This run uses the IHP SG13G2 PDK with a modified .lib file. The gates' delay, capacitance and power values were changed, so the results differ from those of the original IHP SG13G2. The other PDK files (.lef, .gds, wire RC) are unchanged.

**src/rtl/round_robin_arbiter.sv**
```systemverilog
// N-way arbiter with zero-latency combinational grant: fixed-priority or round-robin
// search from a registered pointer, with optional grant hold for the current owner.
module round_robin_arbiter #(
  parameter int N    = 32,
  parameter int MODE = 1,
  parameter int HOLD = 0
) (
  input  logic                 clk,
  input  logic                 reset,
  input  logic [N-1:0]         req_i,
  output logic [N-1:0]         gnt_o,
  output logic                 gnt_valid_o,
  output logic [$clog2(N)-1:0] gnt_idx_o
);

  localparam int IW = $clog2(N);

  logic [IW-1:0] ptr_q, ptr_d;
  logic [IW-1:0] own_q, own_d;
  logic          own_v_q, own_v_d;

  logic [IW-1:0]  start;
  logic [2*N-1:0] req_dbl;
  logic [N-1:0]   req_rot;
  logic           found;
  logic [IW:0]    ofs;
  logic [IW:0]    sum;
  logic [IW-1:0]  win;
  logic [IW:0]    win_inc;
  logic           hold_hit;
  logic           new_gnt;

  // Rotate requests so the search always scans upward from bit 0 of req_rot.
  always_comb begin
    start   = (MODE == 1) ? ptr_q : '0;
    req_dbl = {req_i, req_i} >> start;
    req_rot = req_dbl[N-1:0];
    found   = 1'b0;
    ofs     = '0;
    for (int i = 0; i < N; i++) begin
      if (!found && req_rot[i]) begin
        found = 1'b1;
        ofs   = (IW+1)'(i);
      end
    end
    sum = {1'b0, start} + ofs;
    if (sum >= (IW+1)'(N)) sum = sum - (IW+1)'(N);
    win     = sum[IW-1:0];
    win_inc = {1'b0, win} + (IW+1)'(1);
    if (win_inc == (IW+1)'(N)) win_inc = '0;
  end

  always_comb begin
    hold_hit    = (HOLD != 0) && own_v_q && req_i[own_q];
    new_gnt     = 1'b0;
    gnt_valid_o = 1'b0;
    gnt_idx_o   = '0;
    if (!reset) begin
      if (hold_hit) begin
        gnt_valid_o = 1'b1;
        gnt_idx_o   = own_q;
      end else if (found) begin
        gnt_valid_o = 1'b1;
        gnt_idx_o   = win;
        new_gnt     = 1'b1;
      end
    end
    gnt_o = gnt_valid_o ? (N'(1) << gnt_idx_o) : '0;
  end

  always_comb begin
    ptr_d   = ptr_q;
    own_d   = own_q;
    own_v_d = own_v_q;
    if (new_gnt && MODE == 1) ptr_d = win_inc[IW-1:0];
    if (HOLD != 0) begin
      // A new grant always re-captures ownership, even in the cycle the old owner drops.
      if (new_gnt) begin
        own_d   = win;
        own_v_d = 1'b1;
      end else if (!req_i[own_q]) begin
        own_v_d = 1'b0;
      end
    end else begin
      own_d   = '0;
      own_v_d = 1'b0;
    end
  end

  always_ff @(posedge clk) begin
    if (reset) begin
      ptr_q   <= '0;
      own_q   <= '0;
      own_v_q <= 1'b0;
    end else begin
      ptr_q   <= ptr_d;
      own_q   <= own_d;
      own_v_q <= own_v_d;
    end
  end

endmodule

```
**config.mk**
```make
export PLATFORM = ihp-sg13g2
export DESIGN_NAME = round_robin_arbiter
export DESIGN_NICKNAME = d
export VERILOG_FILES = /design/src/rtl/round_robin_arbiter.sv
export SDC_FILE = /design/constraint.sdc
export NUM_CORES = 1
export LEC_CHECK = 0
export ABC_AREA = 1
export BUFFER_PORTS_ARGS = -buffer_cell sg13g2_buf_4
export CORE_ASPECT_RATIO = 1.2
export CORE_MARGIN = 25
export CORE_UTILIZATION = 49
export CTS_CLUSTER_SIZE = 6
export DETAILED_ROUTE_END_ITERATION = 10
export LIB_FILES = /design/modified/sg13g2_stdcell_typ_1p20V_25C.lib
export PLACE_DENSITY_LB_ADDON = 0.3
export SYNTH_ARGS = -nofsm -noshare
export SYNTH_HDL_FRONTEND = slang
export SYNTH_SLANG_ARGS = --single-unit
```
**constraint.sdc**
```tcl
create_clock -name clk -period 6.5 [get_ports clk]
set_input_delay 0.65 -clock clk [delete_from_list [all_inputs] [get_ports clk]]
set_output_delay 0.65 -clock clk [all_outputs]
set_load 0.02 [all_outputs]
```
**ihp-sg13g2_excerpts/config.mk**
```make
# From ihp-sg13g2/config.mk (excerpt)
# The design's config.mk overrides what is set with ?=.
export DONT_USE_CELLS += \
sg13g2_lgcp_1 \
sg13g2_sighold \
sg13g2_slgcp_1 \
sg13g2_dfrbp_2
export CORE_MARGIN ?= 17.5
export PLACE_DENSITY ?= 0.65
export MIN_ROUTING_LAYER    ?= Metal2
export MAX_ROUTING_LAYER    ?= Metal5
```
**ihp-sg13g2_excerpts/tech.lef**
```lef
# From ihp-sg13g2/lef/sg13g2_tech.lef (excerpt)
LAYER Metal1
  TYPE ROUTING ;
  DIRECTION HORIZONTAL ;
  PITCH 0.42 ;
  WIDTH 0.16 ;
END Metal1
LAYER Metal2
  TYPE ROUTING ;
  DIRECTION VERTICAL ;
  PITCH 0.48 ;
  WIDTH 0.20 ;
END Metal2
LAYER Metal3
  TYPE ROUTING ;
  DIRECTION HORIZONTAL ;
  PITCH 0.42 ;
  WIDTH 0.20 ;
END Metal3
LAYER Metal4
  TYPE ROUTING ;
  DIRECTION VERTICAL ;
  PITCH 0.48 ;
  WIDTH 0.20 ;
END Metal4
LAYER Metal5
  TYPE ROUTING ;
  DIRECTION HORIZONTAL ;
  PITCH 0.42 ;
  WIDTH 0.20 ;
END Metal5
# From ihp-sg13g2/lef/sg13g2_stdcell.lef (excerpt)
SITE CoreSite
  CLASS CORE ;
  SIZE 0.48 BY 3.78 ;
END CoreSite
```
**ihp-sg13g2_excerpts/setRC.tcl**
```tcl
# From ihp-sg13g2/setRC.tcl (excerpt)
# Resistance in kohm and capacitance in pF, per um of wire. Final timing uses extracted values instead.
set_layer_rc -layer Metal2 -resistance 2.53519E-03 -capacitance 1.69121E-04
set_layer_rc -layer Metal3 -resistance 1.54329E-03 -capacitance 1.82832E-04
set_layer_rc -layer Metal4 -resistance 6.31424E-04 -capacitance 1.66454E-04
set_layer_rc -layer Metal5 -resistance 6.84051E-04 -capacitance 8.57431E-05
set_wire_rc -signal -resistance 2.07259E-03 -capacitance 1.73072E-04
set_wire_rc -clock -resistance 2.48603E-03 -capacitance 1.44812E-04
```
**ihp-sg13g2_excerpts/modified/cells.lib**
```liberty
/* modified .lib (not the original values) */
/* Excerpt of the modified library that the flow read. Cells: for some kinds of gate, the type with
   the most total area after synthesis. Some cells of the worst setup path after synthesis are
   included. Some of that path's arcs have their delay table, with only the index points near the
   path's slews and loads. Where several tables fit an arc's edges, the slowest sets its delay;
   tables that set no delay on this path are left out. Further tables are examples, with their first
   few index points only. Other cells, attributes and tables are omitted. */
/* /design/modified/sg13g2_stdcell_typ_1p20V_25C.lib (modified) */
library (sg13g2_stdcell_typ_1p20V_25C) {
  delay_model : table_lookup;
  capacitive_load_unit (1,pf);
  leakage_power_unit : "1pW";
  time_unit : "1ns";
  voltage_unit : "1V";
  input_threshold_pct_fall : 50;
  input_threshold_pct_rise : 50;
  nom_voltage : 1.2;
  output_threshold_pct_fall : 50;
  output_threshold_pct_rise : 50;
  slew_lower_threshold_pct_fall : 20;
  slew_lower_threshold_pct_rise : 20;
  slew_upper_threshold_pct_fall : 80;
  slew_upper_threshold_pct_rise : 80;
  power_lut_template (POWER_7x7ds1) {
    variable_1 : input_transition_time;
    variable_2 : total_output_net_capacitance;
  }
  lu_table_template (TIMING_DELAY_7x7ds1) {
    variable_1 : input_net_transition;
    variable_2 : total_output_net_capacitance;
  }
  cell (sg13g2_a21oi_1) {
    area : 9.072;
    cell_leakage_power : 73.2653;
    pin (Y) {
      direction : "output";
      function : "!((A1*A2)+B1)";
      timing () {
        related_pin : "A1";
        timing_sense : negative_unate;
        timing_type : combinational;
        cell_rise (TIMING_DELAY_7x7ds1) {
          index_1 ("0.0186, 0.0966, 0.174");
          index_2 ("0.001, 0.0234, 0.039");
          values ( \
            "0.0497248, 0.189425, 0.28486", \
            "0.0770067, 0.223832, 0.319716", \
            "0.0919408, 0.252759, 0.349864" \
          );
        }
      }
    }
    pin (A1) {
      direction : "input";
      capacitance : 0.00349615;
    }
    pin (A2) {
      direction : "input";
      capacitance : 0.00353741;
    }
    pin (B1) {
      direction : "input";
      capacitance : 0.00333882;
    }
  }
  cell (sg13g2_and2_1) {
    area : 9.072;
    cell_leakage_power : 55.044;
    pin (X) {
      direction : "output";
      function : "(A*B)";
      timing () {
        related_pin : "A";
        timing_sense : positive_unate;
        timing_type : combinational;
        cell_rise (TIMING_DELAY_7x7ds1) {
          index_1 ("0.0186, 0.0966");
          index_2 ("0.001, 0.0234, 0.039");
          values ( \
            "0.0696124, 0.141836, 0.187724", \
            "0.103412, 0.176657, 0.222466" \
          );
        }
      }
    }
    pin (A) {
      direction : "input";
      capacitance : 0.00216118;
    }
    pin (B) {
      direction : "input";
      capacitance : 0.0021557;
    }
  }
  cell (sg13g2_buf_16) {
    area : 45.36;
    cell_leakage_power : 581.864;
    pin (X) {
      direction : "output";
      function : "A";
      timing () {
        related_pin : "A";
        timing_sense : positive_unate;
        timing_type : combinational;
        cell_rise (TIMING_DELAY_7x7ds1) {
          index_1 ("0.0186, 0.0966");
          index_2 ("0.001, 0.3744, 0.624");
          values ( \
            "0.069962, 0.162428, 0.217504", \
            "0.117012, 0.21097, 0.26593" \
          );
        }
      }
    }
    pin (A) {
      direction : "input";
      capacitance : 0.0144924;
    }
  }
  cell (sg13g2_dfrbpq_1) {
    area : 48.9888;
    cell_leakage_power : 234.837;
    pin (Q) {
      direction : "output";
      function : "IQ";
      timing () {
        related_pin : "CLK";
        timing_sense : non_unate;
        timing_type : rising_edge;
        cell_rise (TIMING_DELAY_7x7ds1) {
          index_1 ("0.0186, 0.0966, 0.174");
          index_2 ("0.001, 0.0234");
          values ( \
            "0.15006, 0.212694", \
            "0.186128, 0.249314", \
            "0.21077, 0.27384" \
          );
        }
      }
    }
    pin (CLK) {
      direction : "input";
      capacitance : 0.00240962;
    }
    pin (D) {
      direction : "input";
      capacitance : 0.00123507;
    }
    pin (RESET_B) {
      direction : "input";
      capacitance : 0.00442539;
    }
    ff (IQ,IQN) {
      clear : "RESET_B'";
      clocked_on : "CLK";
      next_state : "D";
    }
  }
  cell (sg13g2_inv_1) {
    area : 5.4432;
    cell_leakage_power : 23.9412;
    pin (Y) {
      direction : "output";
      function : "!(A)";
      timing () {
        related_pin : "A";
        timing_sense : negative_unate;
        timing_type : combinational;
        cell_fall (TIMING_DELAY_7x7ds1) {
          index_1 ("0.0186, 0.0966, 0.174, 0.3294, 0.6408");
          index_2 ("0.001, 0.0234");
          values ( \
            "0.0153105, 0.0555541", \
            "0.0305568, 0.0907445", \
            "0.0388132, 0.116959", \
            "0.0492554, 0.156187", \
            "0.0635761, 0.214131" \
          );
        }
      }
      internal_power () {
        related_pin : "A";
        rise_power (POWER_7x7ds1) {
          index_1 ("0.0186, 0.0966");
          index_2 ("0.001, 0.0234, 0.039");
          values ( \
            "0.00183723, 0.00236256, 0.00235534", \
            "0.00183668, 0.00207013, 0.00216289" \
          );
        }
      }
    }
    pin (A) {
      direction : "input";
      capacitance : 0.00237998;
    }
  }
  cell (sg13g2_mux2_1) {
    area : 18.144;
    cell_leakage_power : 96.0722;
    pin (X) {
      direction : "output";
      function : "(!S*A0)+(S*A1)";
      timing () {
        related_pin : "A0";
        timing_sense : positive_unate;
        timing_type : combinational;
        cell_rise (TIMING_DELAY_7x7ds1) {
          index_1 ("0.0186, 0.0966, 0.174");
          index_2 ("0.001, 0.0234");
          values ( \
            "0.0948702, 0.179673", \
            "0.137516, 0.222718", \
            "0.166536, 0.252811" \
          );
        }
      }
    }
    pin (A0) {
      direction : "input";
      capacitance : 0.00247469;
    }
    pin (A1) {
      direction : "input";
      capacitance : 0.0025673;
    }
    pin (S) {
      direction : "input";
      capacitance : 0.00449478;
    }
  }
  cell (sg13g2_nand2_1) {
    area : 7.2576;
    cell_leakage_power : 35.7481;
    pin (Y) {
      direction : "output";
      function : "!(A*B)";
    }
    pin (A) {
      direction : "input";
      capacitance : 0.0031168;
    }
    pin (B) {
      direction : "input";
      capacitance : 0.00321637;
    }
  }
  cell (sg13g2_nand2b_1) {
    area : 9.072;
    pin (Y) {
      direction : "output";
      function : "!(!A_N*B)";
      timing () {
        related_pin : "A_N";
        timing_sense : positive_unate;
        timing_type : combinational;
        cell_rise (TIMING_DELAY_7x7ds1) {
          index_1 ("0.0186, 0.0966");
          index_2 ("0.001, 0.0234");
          values ( \
            "0.0645915, 0.145778", \
            "0.105947, 0.187841" \
          );
        }
      }
    }
    pin (A_N) {
      direction : "input";
      capacitance : 0.00242155;
    }
    pin (B) {
      direction : "input";
      capacitance : 0.0032674;
    }
  }
  cell (sg13g2_nor2_1) {
    area : 7.2576;
    pin (Y) {
      direction : "output";
      function : "!(A+B)";
      timing () {
        related_pin : "A";
        timing_sense : negative_unate;
        timing_type : combinational;
        cell_rise (TIMING_DELAY_7x7ds1) {
          index_1 ("0.0186, 0.0966, 0.174, 0.3294");
          index_2 ("0.001, 0.0234");
          values ( \
            "0.0348168, 0.143521", \
            "0.0544568, 0.169353", \
            "0.0651284, 0.191893", \
            "0.07819, 0.23154" \
          );
        }
      }
      timing () {
        related_pin : "B";
        timing_sense : negative_unate;
        timing_type : combinational;
        cell_rise (TIMING_DELAY_7x7ds1) {
          index_1 ("0.0186, 0.0966, 0.174");
          index_2 ("0.001, 0.0234, 0.039, 0.0648");
          values ( \
            "0.0294183, 0.139344, 0.214121, 0.337132", \
            "0.0484042, 0.168646, 0.243506, 0.366991", \
            "0.0586596, 0.196253, 0.272181, 0.395607" \
          );
        }
      }
    }
    pin (A) {
      direction : "input";
      capacitance : 0.00316231;
    }
    pin (B) {
      direction : "input";
      capacitance : 0.00303582;
    }
  }
  cell (sg13g2_nor3_1) {
    area : 9.072;
    cell_leakage_power : 71.3131;
    pin (Y) {
      direction : "output";
      function : "!(A+B+C)";
      timing () {
        related_pin : "C";
        timing_sense : negative_unate;
        timing_type : combinational;
        cell_fall (TIMING_DELAY_7x7ds1) {
          index_1 ("0.0186, 0.0966, 0.174, 0.3294");
          index_2 ("0.001, 0.0234");
          values ( \
            "0.0198072, 0.0608448", \
            "0.0393614, 0.0991377", \
            "0.0496425, 0.127643", \
            "0.0624146, 0.170067" \
          );
        }
      }
      internal_power () {
        related_pin : "C";
        rise_power (POWER_7x7ds1) {
          index_1 ("0.0186, 0.0966");
          index_2 ("0.001, 0.0234");
          values ( \
            "0.00357206, 0.00396498", \
            "0.00340973, 0.003707" \
          );
        }
      }
    }
    pin (A) {
      direction : "input";
      capacitance : 0.00313142;
    }
    pin (B) {
      direction : "input";
      capacitance : 0.00314315;
    }
    pin (C) {
      direction : "input";
      capacitance : 0.00301471;
    }
  }
  cell (sg13g2_o21ai_1) {
    area : 9.072;
    cell_leakage_power : 94.98;
    pin (Y) {
      direction : "output";
      function : "!((A1+A2)*B1)";
      timing () {
        related_pin : "B1";
        timing_sense : negative_unate;
        timing_type : combinational;
        when : "(!A1 * A2)";
        cell_rise (TIMING_DELAY_7x7ds1) {
          index_1 ("0.0186, 0.0966, 0.174");
          index_2 ("0.001, 0.0234");
          values ( \
            "0.0188721, 0.0747814", \
            "0.0359942, 0.106024", \
            "0.0450089, 0.132084" \
          );
        }
      }
      internal_power () {
        related_pin : "B1";
        rise_power (POWER_7x7ds1) {
          index_1 ("0.0186, 0.0966");
          index_2 ("0.001, 0.0234, 0.039");
          values ( \
            "0.00284813, 0.00371182, 0.003699", \
            "0.0025902, 0.00331488, 0.00338042" \
          );
        }
      }
    }
    pin (A1) {
      direction : "input";
      capacitance : 0.00323669;
    }
    pin (A2) {
      direction : "input";
      capacitance : 0.00320698;
    }
    pin (B1) {
      direction : "input";
      capacitance : 0.00308124;
    }
  }
  cell (sg13g2_or2_1) {
    area : 9.072;
    cell_leakage_power : 71.2349;
    pin (X) {
      direction : "output";
      function : "(A+B)";
      timing () {
        related_pin : "A";
        timing_sense : positive_unate;
        timing_type : combinational;
        cell_rise (TIMING_DELAY_7x7ds1) {
          index_1 ("0.0186, 0.0966");
          index_2 ("0.001, 0.0234, 0.039");
          values ( \
            "0.0467844, 0.101543, 0.137592", \
            "0.0776302, 0.132823, 0.168917" \
          );
        }
      }
    }
    pin (A) {
      direction : "input";
      capacitance : 0.0021725;
    }
    pin (B) {
      direction : "input";
      capacitance : 0.00202147;
    }
  }
  cell (sg13g2_tiehi) {
    area : 7.2576;
    cell_leakage_power : 24.9684;
    pin (L_HI) {
      direction : "output";
      function : "1";
    }
  }
  cell (sg13g2_xnor2_1) {
    area : 14.5152;
    cell_leakage_power : 124.651;
    pin (Y) {
      direction : "output";
      function : "!(A^B)";
      timing () {
        related_pin : "B";
        timing_sense : positive_unate;
        timing_type : combinational;
        when : "A";
        cell_fall (TIMING_DELAY_7x7ds1) {
          index_1 ("0.0186, 0.0966");
          index_2 ("0.001, 0.0234");
          values ( \
            "0.0532355, 0.120761", \
            "0.0769289, 0.14624" \
          );
        }
      }
    }
    pin (A) {
      direction : "input";
      capacitance : 0.00685858;
    }
    pin (B) {
      direction : "input";
      capacitance : 0.00620774;
    }
  }
}
```
Results with the modified .lib:
# Yosys cells after proc, flatten, opt, wreduce, memory -nomap -nowiden
# Cells that the tools add are included.
dict set report totals {
  elab_cells 140
  reg_bits 5
  in_bits 34
  out_inout_bits 38
}
dict set report op_classes {
  eq_ne 1
  shift 2
  addsub 3
  muxes 70
  n_reduce_logical 62
  n_lt_le_gt_ge 1
}
# cell n
set ops {}
lappend ops {{6-bit two-way mux} 30}
lappend ops {{64-bit by 5-bit right shift with 32-bit output} 1}
lappend ops {{1-bit two-way mux} 35}
lappend ops {{32-bit two-way mux} 1}
lappend ops {{1-bit by 5-bit << shifter with 32-bit output, first input constant} 1}
lappend ops {{1-bit logical AND} 31}
lappend ops {{1-bit zero test} 31}
lappend ops {{5-bit two-way mux} 4}
lappend ops {{5-bit by 1-bit adder with 6-bit output, second input constant} 1}
lappend ops {{5-bit by 6-bit adder with 6-bit output} 1}
lappend ops {{6-bit equality test, second input constant} 1}
lappend ops {{6-bit >= comparator, second input constant} 1}
lappend ops {{5-bit by 1-bit subtractor with 5-bit output, second input constant} 1}

# Logic depth before layout (Yosys ltp)
dict set report logic_depth {
  ltp_word 102
  mapped_depth 36
  depth_no_buf 35
}

# Worst setup path before layout
# No wires, ideal clock.
dict set report synth_path {
  path_kind {input to output}
  startpoint {input port req_i[16]}
  endpoint {output port gnt_o[30]}
  t_arrival_ps 2802
  required_ps 5850
  slack_ps 3048
  path_buffers 0
  path_stages 30
  path_cell_list {nor2_1 -> inv_1 -> o21ai_1 -> nor2_1 -> nor3_1 -> nor3_1 -> nor2_2 -> nor2_1 -> nor2_2 -> o21ai_1 -> nor2_2 -> nand2_2 -> nor3_2 -> inv_2 -> nor3_2 -> o21ai_1 -> nor4_2 -> o21ai_1 -> nor3_1 -> nand2b_1 -> nor3_1 -> xnor2_1 -> nor2b_2 -> nor2_1 -> inv_1 -> nor2_1 -> inv_1 -> nor2_1 -> nand2_1 -> nor2_1}
}
dict set report synth_via {
  elab_chain_len 102
  elab_cells_between_ends 136
  cone_classes {add/sub (2); order compare (1); shift (2); mux (69); reduce/logical (62)}
}
# item line_no
set synth_lines {}
lappend synth_lines {{start, declared} 10} ;# input logic [N-1:0] req_i,
lappend synth_lines {{64-bit by 5-bit right shift with 32-bit output *} 36} ;# req_dbl = {req_i, req_i} >> start;
lappend synth_lines {{1-bit two-way mux} 41} ;# if (!found && req_rot[i]) begin
lappend synth_lines {{1-bit zero test} 41}
lappend synth_lines {{1-bit logical AND} 41}
lappend synth_lines {{1-bit two-way mux} 41}
lappend synth_lines {{1-bit zero test} 41}
lappend synth_lines {{1-bit logical AND} 41}
lappend synth_lines {{1-bit two-way mux} 41}
lappend synth_lines {{[87 not listed]} n/a}
lappend synth_lines {{5-bit by 6-bit adder with 6-bit output} 46} ;# sum = {1'b0, start} + ofs;
lappend synth_lines {{5-bit by 1-bit subtractor with 5-bit output / 6-bit >= comparator (equally long branches)} 47} ;# if (sum >= (IW+1)'(N)) sum = sum - (IW+1)'(N);
lappend synth_lines {{5-bit two-way mux} 47}
lappend synth_lines {{5-bit two-way mux *} 62} ;# end else if (found) begin
lappend synth_lines {{5-bit two-way mux *} 58} ;# if (!reset) begin
lappend synth_lines {{via gnt_idx_o[2]} 13} ;# output logic [$clog2(N)-1:0] gnt_idx_o
lappend synth_lines {{1-bit by 5-bit << shifter with 32-bit output *} 68} ;# gnt_o = gnt_valid_o ? (N'(1) << gnt_idx_o) : '0;
lappend synth_lines {{32-bit two-way mux *} 68}
lappend synth_lines {{end, declared} 11} ;# output logic [N-1:0] gnt_o,
# Mark *: on every way through the listed nets, which the timed path passes. The rest lies on a longest branch.

# Worst setup path in the final report
dict set report layout_path {
  startpoint {register ptr_q[1]}
  endpoint {output port gnt_idx_o[4]}
}
dict set report layout_via {
  elab_chain_len 100
  elab_cells_between_ends 132
  cone_classes {add/sub (2); order compare (1); shift (1); mux (66); reduce/logical (62)}
}
# item line_no
set layout_lines {}
lappend layout_lines {{start, declared} 18} ;# logic [IW-1:0] ptr_q, ptr_d;
lappend layout_lines {{start signal, assigned} 96} ;# ptr_q <= ptr_d;
lappend layout_lines {{64-bit by 5-bit right shift with 32-bit output} 36}
lappend layout_lines {{1-bit two-way mux} 41}
lappend layout_lines {{1-bit zero test} 41}
lappend layout_lines {{1-bit logical AND} 41}
lappend layout_lines {{1-bit two-way mux} 41}
lappend layout_lines {{1-bit zero test} 41}
lappend layout_lines {{1-bit logical AND} 41}
lappend layout_lines {{1-bit two-way mux} 41}
lappend layout_lines {{[84 not listed]} n/a}
lappend layout_lines {{1-bit zero test} 41}
lappend layout_lines {{1-bit logical AND} 41}
lappend layout_lines {{6-bit two-way mux} 41}
lappend layout_lines {{5-bit by 6-bit adder with 6-bit output} 46}
lappend layout_lines {{5-bit by 1-bit subtractor with 5-bit output / 6-bit >= comparator (equally long branches)} 47}
lappend layout_lines {{5-bit two-way mux} 47}
lappend layout_lines {{5-bit two-way mux *} 62}
lappend layout_lines {{5-bit two-way mux *} 58}
lappend layout_lines {{end, declared} 13}
# Every way passes the cells marked *; elsewhere a longest branch is shown, timed or not.

# The excerpt's cells in the synthesized netlist
# lib_cell n total_area_um2
set synth_cell_usage {}
lappend synth_cell_usage {nor3_1 172 1560.4}
lappend synth_cell_usage {nor2_1 169 1226.5}
lappend synth_cell_usage {o21ai_1 50 453.6}
lappend synth_cell_usage {inv_1 56 304.8}
lappend synth_cell_usage {buf_16 6 272.2}
lappend synth_cell_usage {dfrbpq_1 5 244.9}
lappend synth_cell_usage {nand2_1 22 159.7}
lappend synth_cell_usage {xnor2_1 9 130.6}
lappend synth_cell_usage {a21oi_1 8 72.6}
lappend synth_cell_usage {mux2_1 3 54.4}
lappend synth_cell_usage {nand2b_1 4 36.3}
lappend synth_cell_usage {and2_1 3 27.2}
lappend synth_cell_usage {or2_1 1 9.1}
lappend synth_cell_usage {tiehi 1 7.3}
lappend synth_cell_usage {{other types (21)} 155 1876.1}
lappend synth_cell_usage {{all cells} 664 6435.6}

# Slew, load and delay along the worst setup path after synthesis
# No wires, ideal clock.
dict set report synth_path_start {
  path_kind {input to output}
  port_arrival_ns 0.6500
}
# lib_cell pins edge_in_out input_slew_ns fanout load_cap_pF cell_delay_ns t_out_ns
set synth_path_arcs {}
lappend synth_path_arcs {nor2_1 {B to Y} {fall to rise} 0.0000 1 0.0024 0.0317 0.6817}
lappend synth_path_arcs {inv_1 {A to Y} {rise to fall} 0.0330 1 0.0030 0.0220 0.7038}
lappend synth_path_arcs {o21ai_1 {B1 to Y} {fall to rise} 0.0145 2 0.0062 0.0308 0.7346}
lappend synth_path_arcs {nor2_1 {B to Y} {rise to fall} 0.0706 2 0.0086 0.0491 0.7837}
lappend synth_path_arcs {nor3_1 {C to Y} {fall to rise} 0.0420 2 0.0062 0.0907 0.8744}
lappend synth_path_arcs {nor3_1 {C to Y} {rise to fall} 0.0991 1 0.0061 0.0534 0.9278}
lappend synth_path_arcs {nor2_2 {A to Y} {fall to rise} 0.0383 2 0.0065 0.0516 0.9794}
lappend synth_path_arcs {nor2_1 {B to Y} {rise to fall} 0.0400 1 0.0057 0.0332 1.0126}
lappend synth_path_arcs {nor2_2 {B to Y} {fall to rise} 0.0370 2 0.0065 0.0444 1.0570}
lappend synth_path_arcs {o21ai_1 {B1 to Y} {rise to fall} 0.0399 2 0.0084 0.0499 1.1069}
lappend synth_path_arcs {nor2_2 {A to Y} {fall to rise} 0.0521 2 0.0098 0.0639 1.1708}
lappend synth_path_arcs {nand2_2 {B to Y} {rise to fall} 0.0530 4 0.0139 0.0914 1.2622}
lappend synth_path_arcs {{[6 not listed]} n/a n/a n/a n/a n/a n/a n/a}
lappend synth_path_arcs {nor3_1 {C to Y} {fall to rise} 0.0779 2 0.0056 0.0960 1.7975}
lappend synth_path_arcs {nand2b_1 {A_N to Y} {rise to rise} 0.0964 1 0.0031 0.1135 1.9110}
lappend synth_path_arcs {nor3_1 {C to Y} {rise to fall} 0.0354 3 0.0109 0.0439 1.9550}
lappend synth_path_arcs {xnor2_1 {B to Y} {fall to fall} 0.0586 2 0.0059 0.0805 2.0354}
lappend synth_path_arcs {nor2b_2 {B_N to Y} {fall to fall} 0.0466 2 0.0059 0.0745 2.1099}
lappend synth_path_arcs {nor2_1 {B to Y} {fall to rise} 0.0231 4 0.0118 0.0840 2.1939}
lappend synth_path_arcs {inv_1 {A to Y} {rise to fall} 0.0953 5 0.0150 0.0678 2.2617}
lappend synth_path_arcs {nor2_1 {B to Y} {fall to rise} 0.0499 3 0.0256 0.1614 2.4232}
lappend synth_path_arcs {inv_1 {A to Y} {rise to fall} 0.1870 2 0.0062 0.0582 2.4814}
lappend synth_path_arcs {nor2_1 {A to Y} {fall to rise} 0.0419 2 0.0063 0.0670 2.5483}
lappend synth_path_arcs {nand2_1 {A to Y} {rise to fall} 0.0599 2 0.0093 0.0999 2.6482}
lappend synth_path_arcs {nor2_1 {A to Y} {fall to rise} 0.1044 1 0.0200 0.1540 2.8022}
dict set report synth_path_end {
  t_arrival_ns 2.8022
  required_ns 5.8500
  slack_ns 3.0478
}

Results with the modified .lib:
==> flow_summary.ini <==
[power]
power.density_nw_per_um2 = 230
ir_drop_uv = 3480
total_power_uw = 1670
p_leak_uw = 0.170

[sta]
worstMarginPinSlew_ns = 0.310
max_freq_mhz = 218
clock_skew_ns = 0.00218
rsz0062_at_grt = no
fin_crit_sh_pct = 70.7
hold_viol_final = 0
final_max_slew_viol_count = 0
setup_tns_ns = 0
drv_fanout = 0
period_needed_ns = 4.59
slew_headroom_pct = 87.6
setup-violations-final = 0

[clock_tree]
cts_root_buf = buf_4
holdBufCountCts = 0
cts_tree = built
postCtsSetupBuffers = 0
cts-resized-gates = 0
clk_latency_ns = 0.20
numCtsBuffers = 3
clk_pin_slew_ns = 0.04
cts.sinks = 5
htree_num_levels = 1
clk_path_buf_depth = 2

[critical_path]
worst-path-buf-inv = 10
reg2reg_depth = 32
worstReg2RegEnd = ptr_q[4]
r2r-start = ptr_q[1]
cp-start-kind = register
end_kind = output pin
worstSetupPathType = reg -> out
critical_path_cell_count = 34
path_delay_family = buffers and inverters
cpPeakStageDelay_ns = 0.28
cp_max_fo = 8
ff2ff_setup_slack_ns = 2.85
cpMostUsedCell = o21ai_1
critPathLaunch = ptr_q[1]
arrival_ns = 3.94
critPathCapture = gnt_idx_o[4]
cp_data_required_time_ns = 5.85
slowest_stage = dfrbpq_1

[layout]
n_antenna_cell = 0
final_common_cell = nor3_1
fin_nets = 789
instances_no_fill = 754
largest_registers = ptr_q x5
largest_register_ffs = 5
drive_gt1_share_pct = 21.1
area_growth_syn_to_layout_pct = 12.5
regMostFlops = ptr_q
fillers = 833
final_cell_mix = 172 x nor3_1, 169 x nor2_1, 74 x buf_4, 57 x inv_1, 50 x o21ai_1

[global_route]
grt_max_degree = 9
antenna_found_initial = 0
grt_pass1_wl_mm = 28.0
grt_pass1_vias = 4427
grt_overflow = 0
grt_usage_pct = 8.66

[detailed_routing]
metal3_length_mm = 7.36
vias = 4724
avgViaCountPerCell = 6.27
wl_metal4_um = 816
avgRoutedWirePerCell_um = 23.0
wl_metal2_mm = 9.19
ant_nets = 0
drtIter0Drc = 313
post-route-drc-count = 0
drtPass1Iterations = 4
wirelength_mm = 17.4

[flow_run]
maxCapViolCount = 0

[floorplanning]
start_util_pct = 51.1
dieArea_um2 = 27100
rows = 32
ios = 72
n_tap_cell = 0
die_x_um = 155
die_h_um = 176
core_um2 = 12600

[logic_synthesis]
synth-main-ff-cell = dfrbpq_1
synth_cells = 664
avgSynthCellArea_um2 = 9.69
ys_ff_latch = 5
synth_cell_types = 35
ys_seq_area_share_pct = 3.81
yosys_warnings = 1
syn_area_um2 = 6440

[placement]
portBuffers = 71
dp.cells = 750
gp_congestion = 0.540
post-dp-hpwl_mm = 15.7

[status]
outcome = finished clean

[hold_path]
holdCritPathClass = reg -> reg
==> kinds of logic (layout without fill, tap and decap cells) <==
group / Yosys count / count (layout) / synth area share [%]
buffers and inverters: 103 / 189 / 16.2
muxes: 3 / 3 / 0.846
and+or+nand+nor: 479 / 479 / 67.6
DFF: 5 / 5 / 3.81
AOI/OAI and AO/OA: 63 / 63 / 9.19
other: 1 / 5 / 0.113
xor gates and xnor gates: 10 / 10 / 2.26
==> through the flow <==
stage               setup slack, ns  util [%]  cell area, um2  hold WS [ns]
finish                         1.91      57.5            7240         0.386
floorplan                      3.05         -            6460         0.515
detailed placement             2.20      57.1            7190         0.376
global placement               2.39      57.1            7190         0.364
global route                   1.52      57.5            7240         0.408
CTS                            1.97      57.5            7240         0.387
==> final cells by class <==
type	instances	area, um2	share of cell area (%)
inverters	65	385	5.31
clock buffers	3	43.5	0.601
flip-flops and latches	5	245	3.38
clock inverters	1	5.44	0.0752
tie cells	5	36.3	0.501
multi-input cells	555	5140	71.0
repair buffers	120	1390	19.1
==> power breakdown <==
| group | internal [uW] | total, uW | switching (uW) |
|---|---|---|---|
| combinational | 604 | 1530 | 927 |
| clock | 21.7 | 30.9 | 9.06 |
| sequential | 86.9 | 107 | 20.3 |
==> how the worst min path moves through the flow <==
stage          startpoint       end  slack (ns)  cells past startpoint
3_5_place_dp     ptr_q[2]  ptr_q[2]        0.38                      2
5_1_grt          ptr_q[2]  ptr_q[2]        0.41                      2
2_1_floorplan    ptr_q[1]  ptr_q[1]        0.52                      4
6_report         ptr_q[2]  ptr_q[2]        0.39                      2
4_1_cts          ptr_q[2]  ptr_q[2]        0.39                      2
3_3_place_gp     ptr_q[2]  ptr_q[2]        0.36                      2
==> worst register-to-register path, delay by kind of cell (launching register included) <==
family          cells  stage delay (ns)
compound gates      6             0.58
xor+xnor            1             0.25
buf+inv             8             1.00
flops               1             0.28
simple gates       17             1.43
==> metal layers <==
| metal | vias to the layer above | GRT usage, % | part of all wire (%) |
|---|---|---|---|
| Metal2 | 2165 | 23.1 | 53 |
| Metal4 | 2 | 0.0501 | 4.7 |
| Metal3 | 176 | 12.6 | 42 |
| Metal1 | 2381 | - | - |
| Metal5 | - | 0 | 0.012 |
==> cell usage after synthesis (3+ instances only) <==
cell / instances / area (um2)
nor3_1: 172 / 1560
nor2_1: 169 / 1230
inv_1: 56 / 305
o21ai_1: 50 / 454
nor2_2: 40 / 435
nor3_2: 28 / 457
nand2_1: 22 / 160
nor2b_1: 19 / 172
buf_2: 13 / 118
buf_4: 9 / 131
xnor2_1: 9 / 131
a21oi_1: 8 / 72.6
inv_2: 7 / 50.8
nor4_1: 7 / 76.2
buf_1: 6 / 43.5
buf_16: 6 / 272
dfrbpq_1: 5 / 245
buf_8: 4 / 94.3
nand2b_1: 4 / 36.3
and2_1: 3 / 27.2
mux2_1: 3 / 54.4
nand2_2: 3 / 32.7
nor4_2: 3 / 65.3
(Power assumes the default switching activity.)
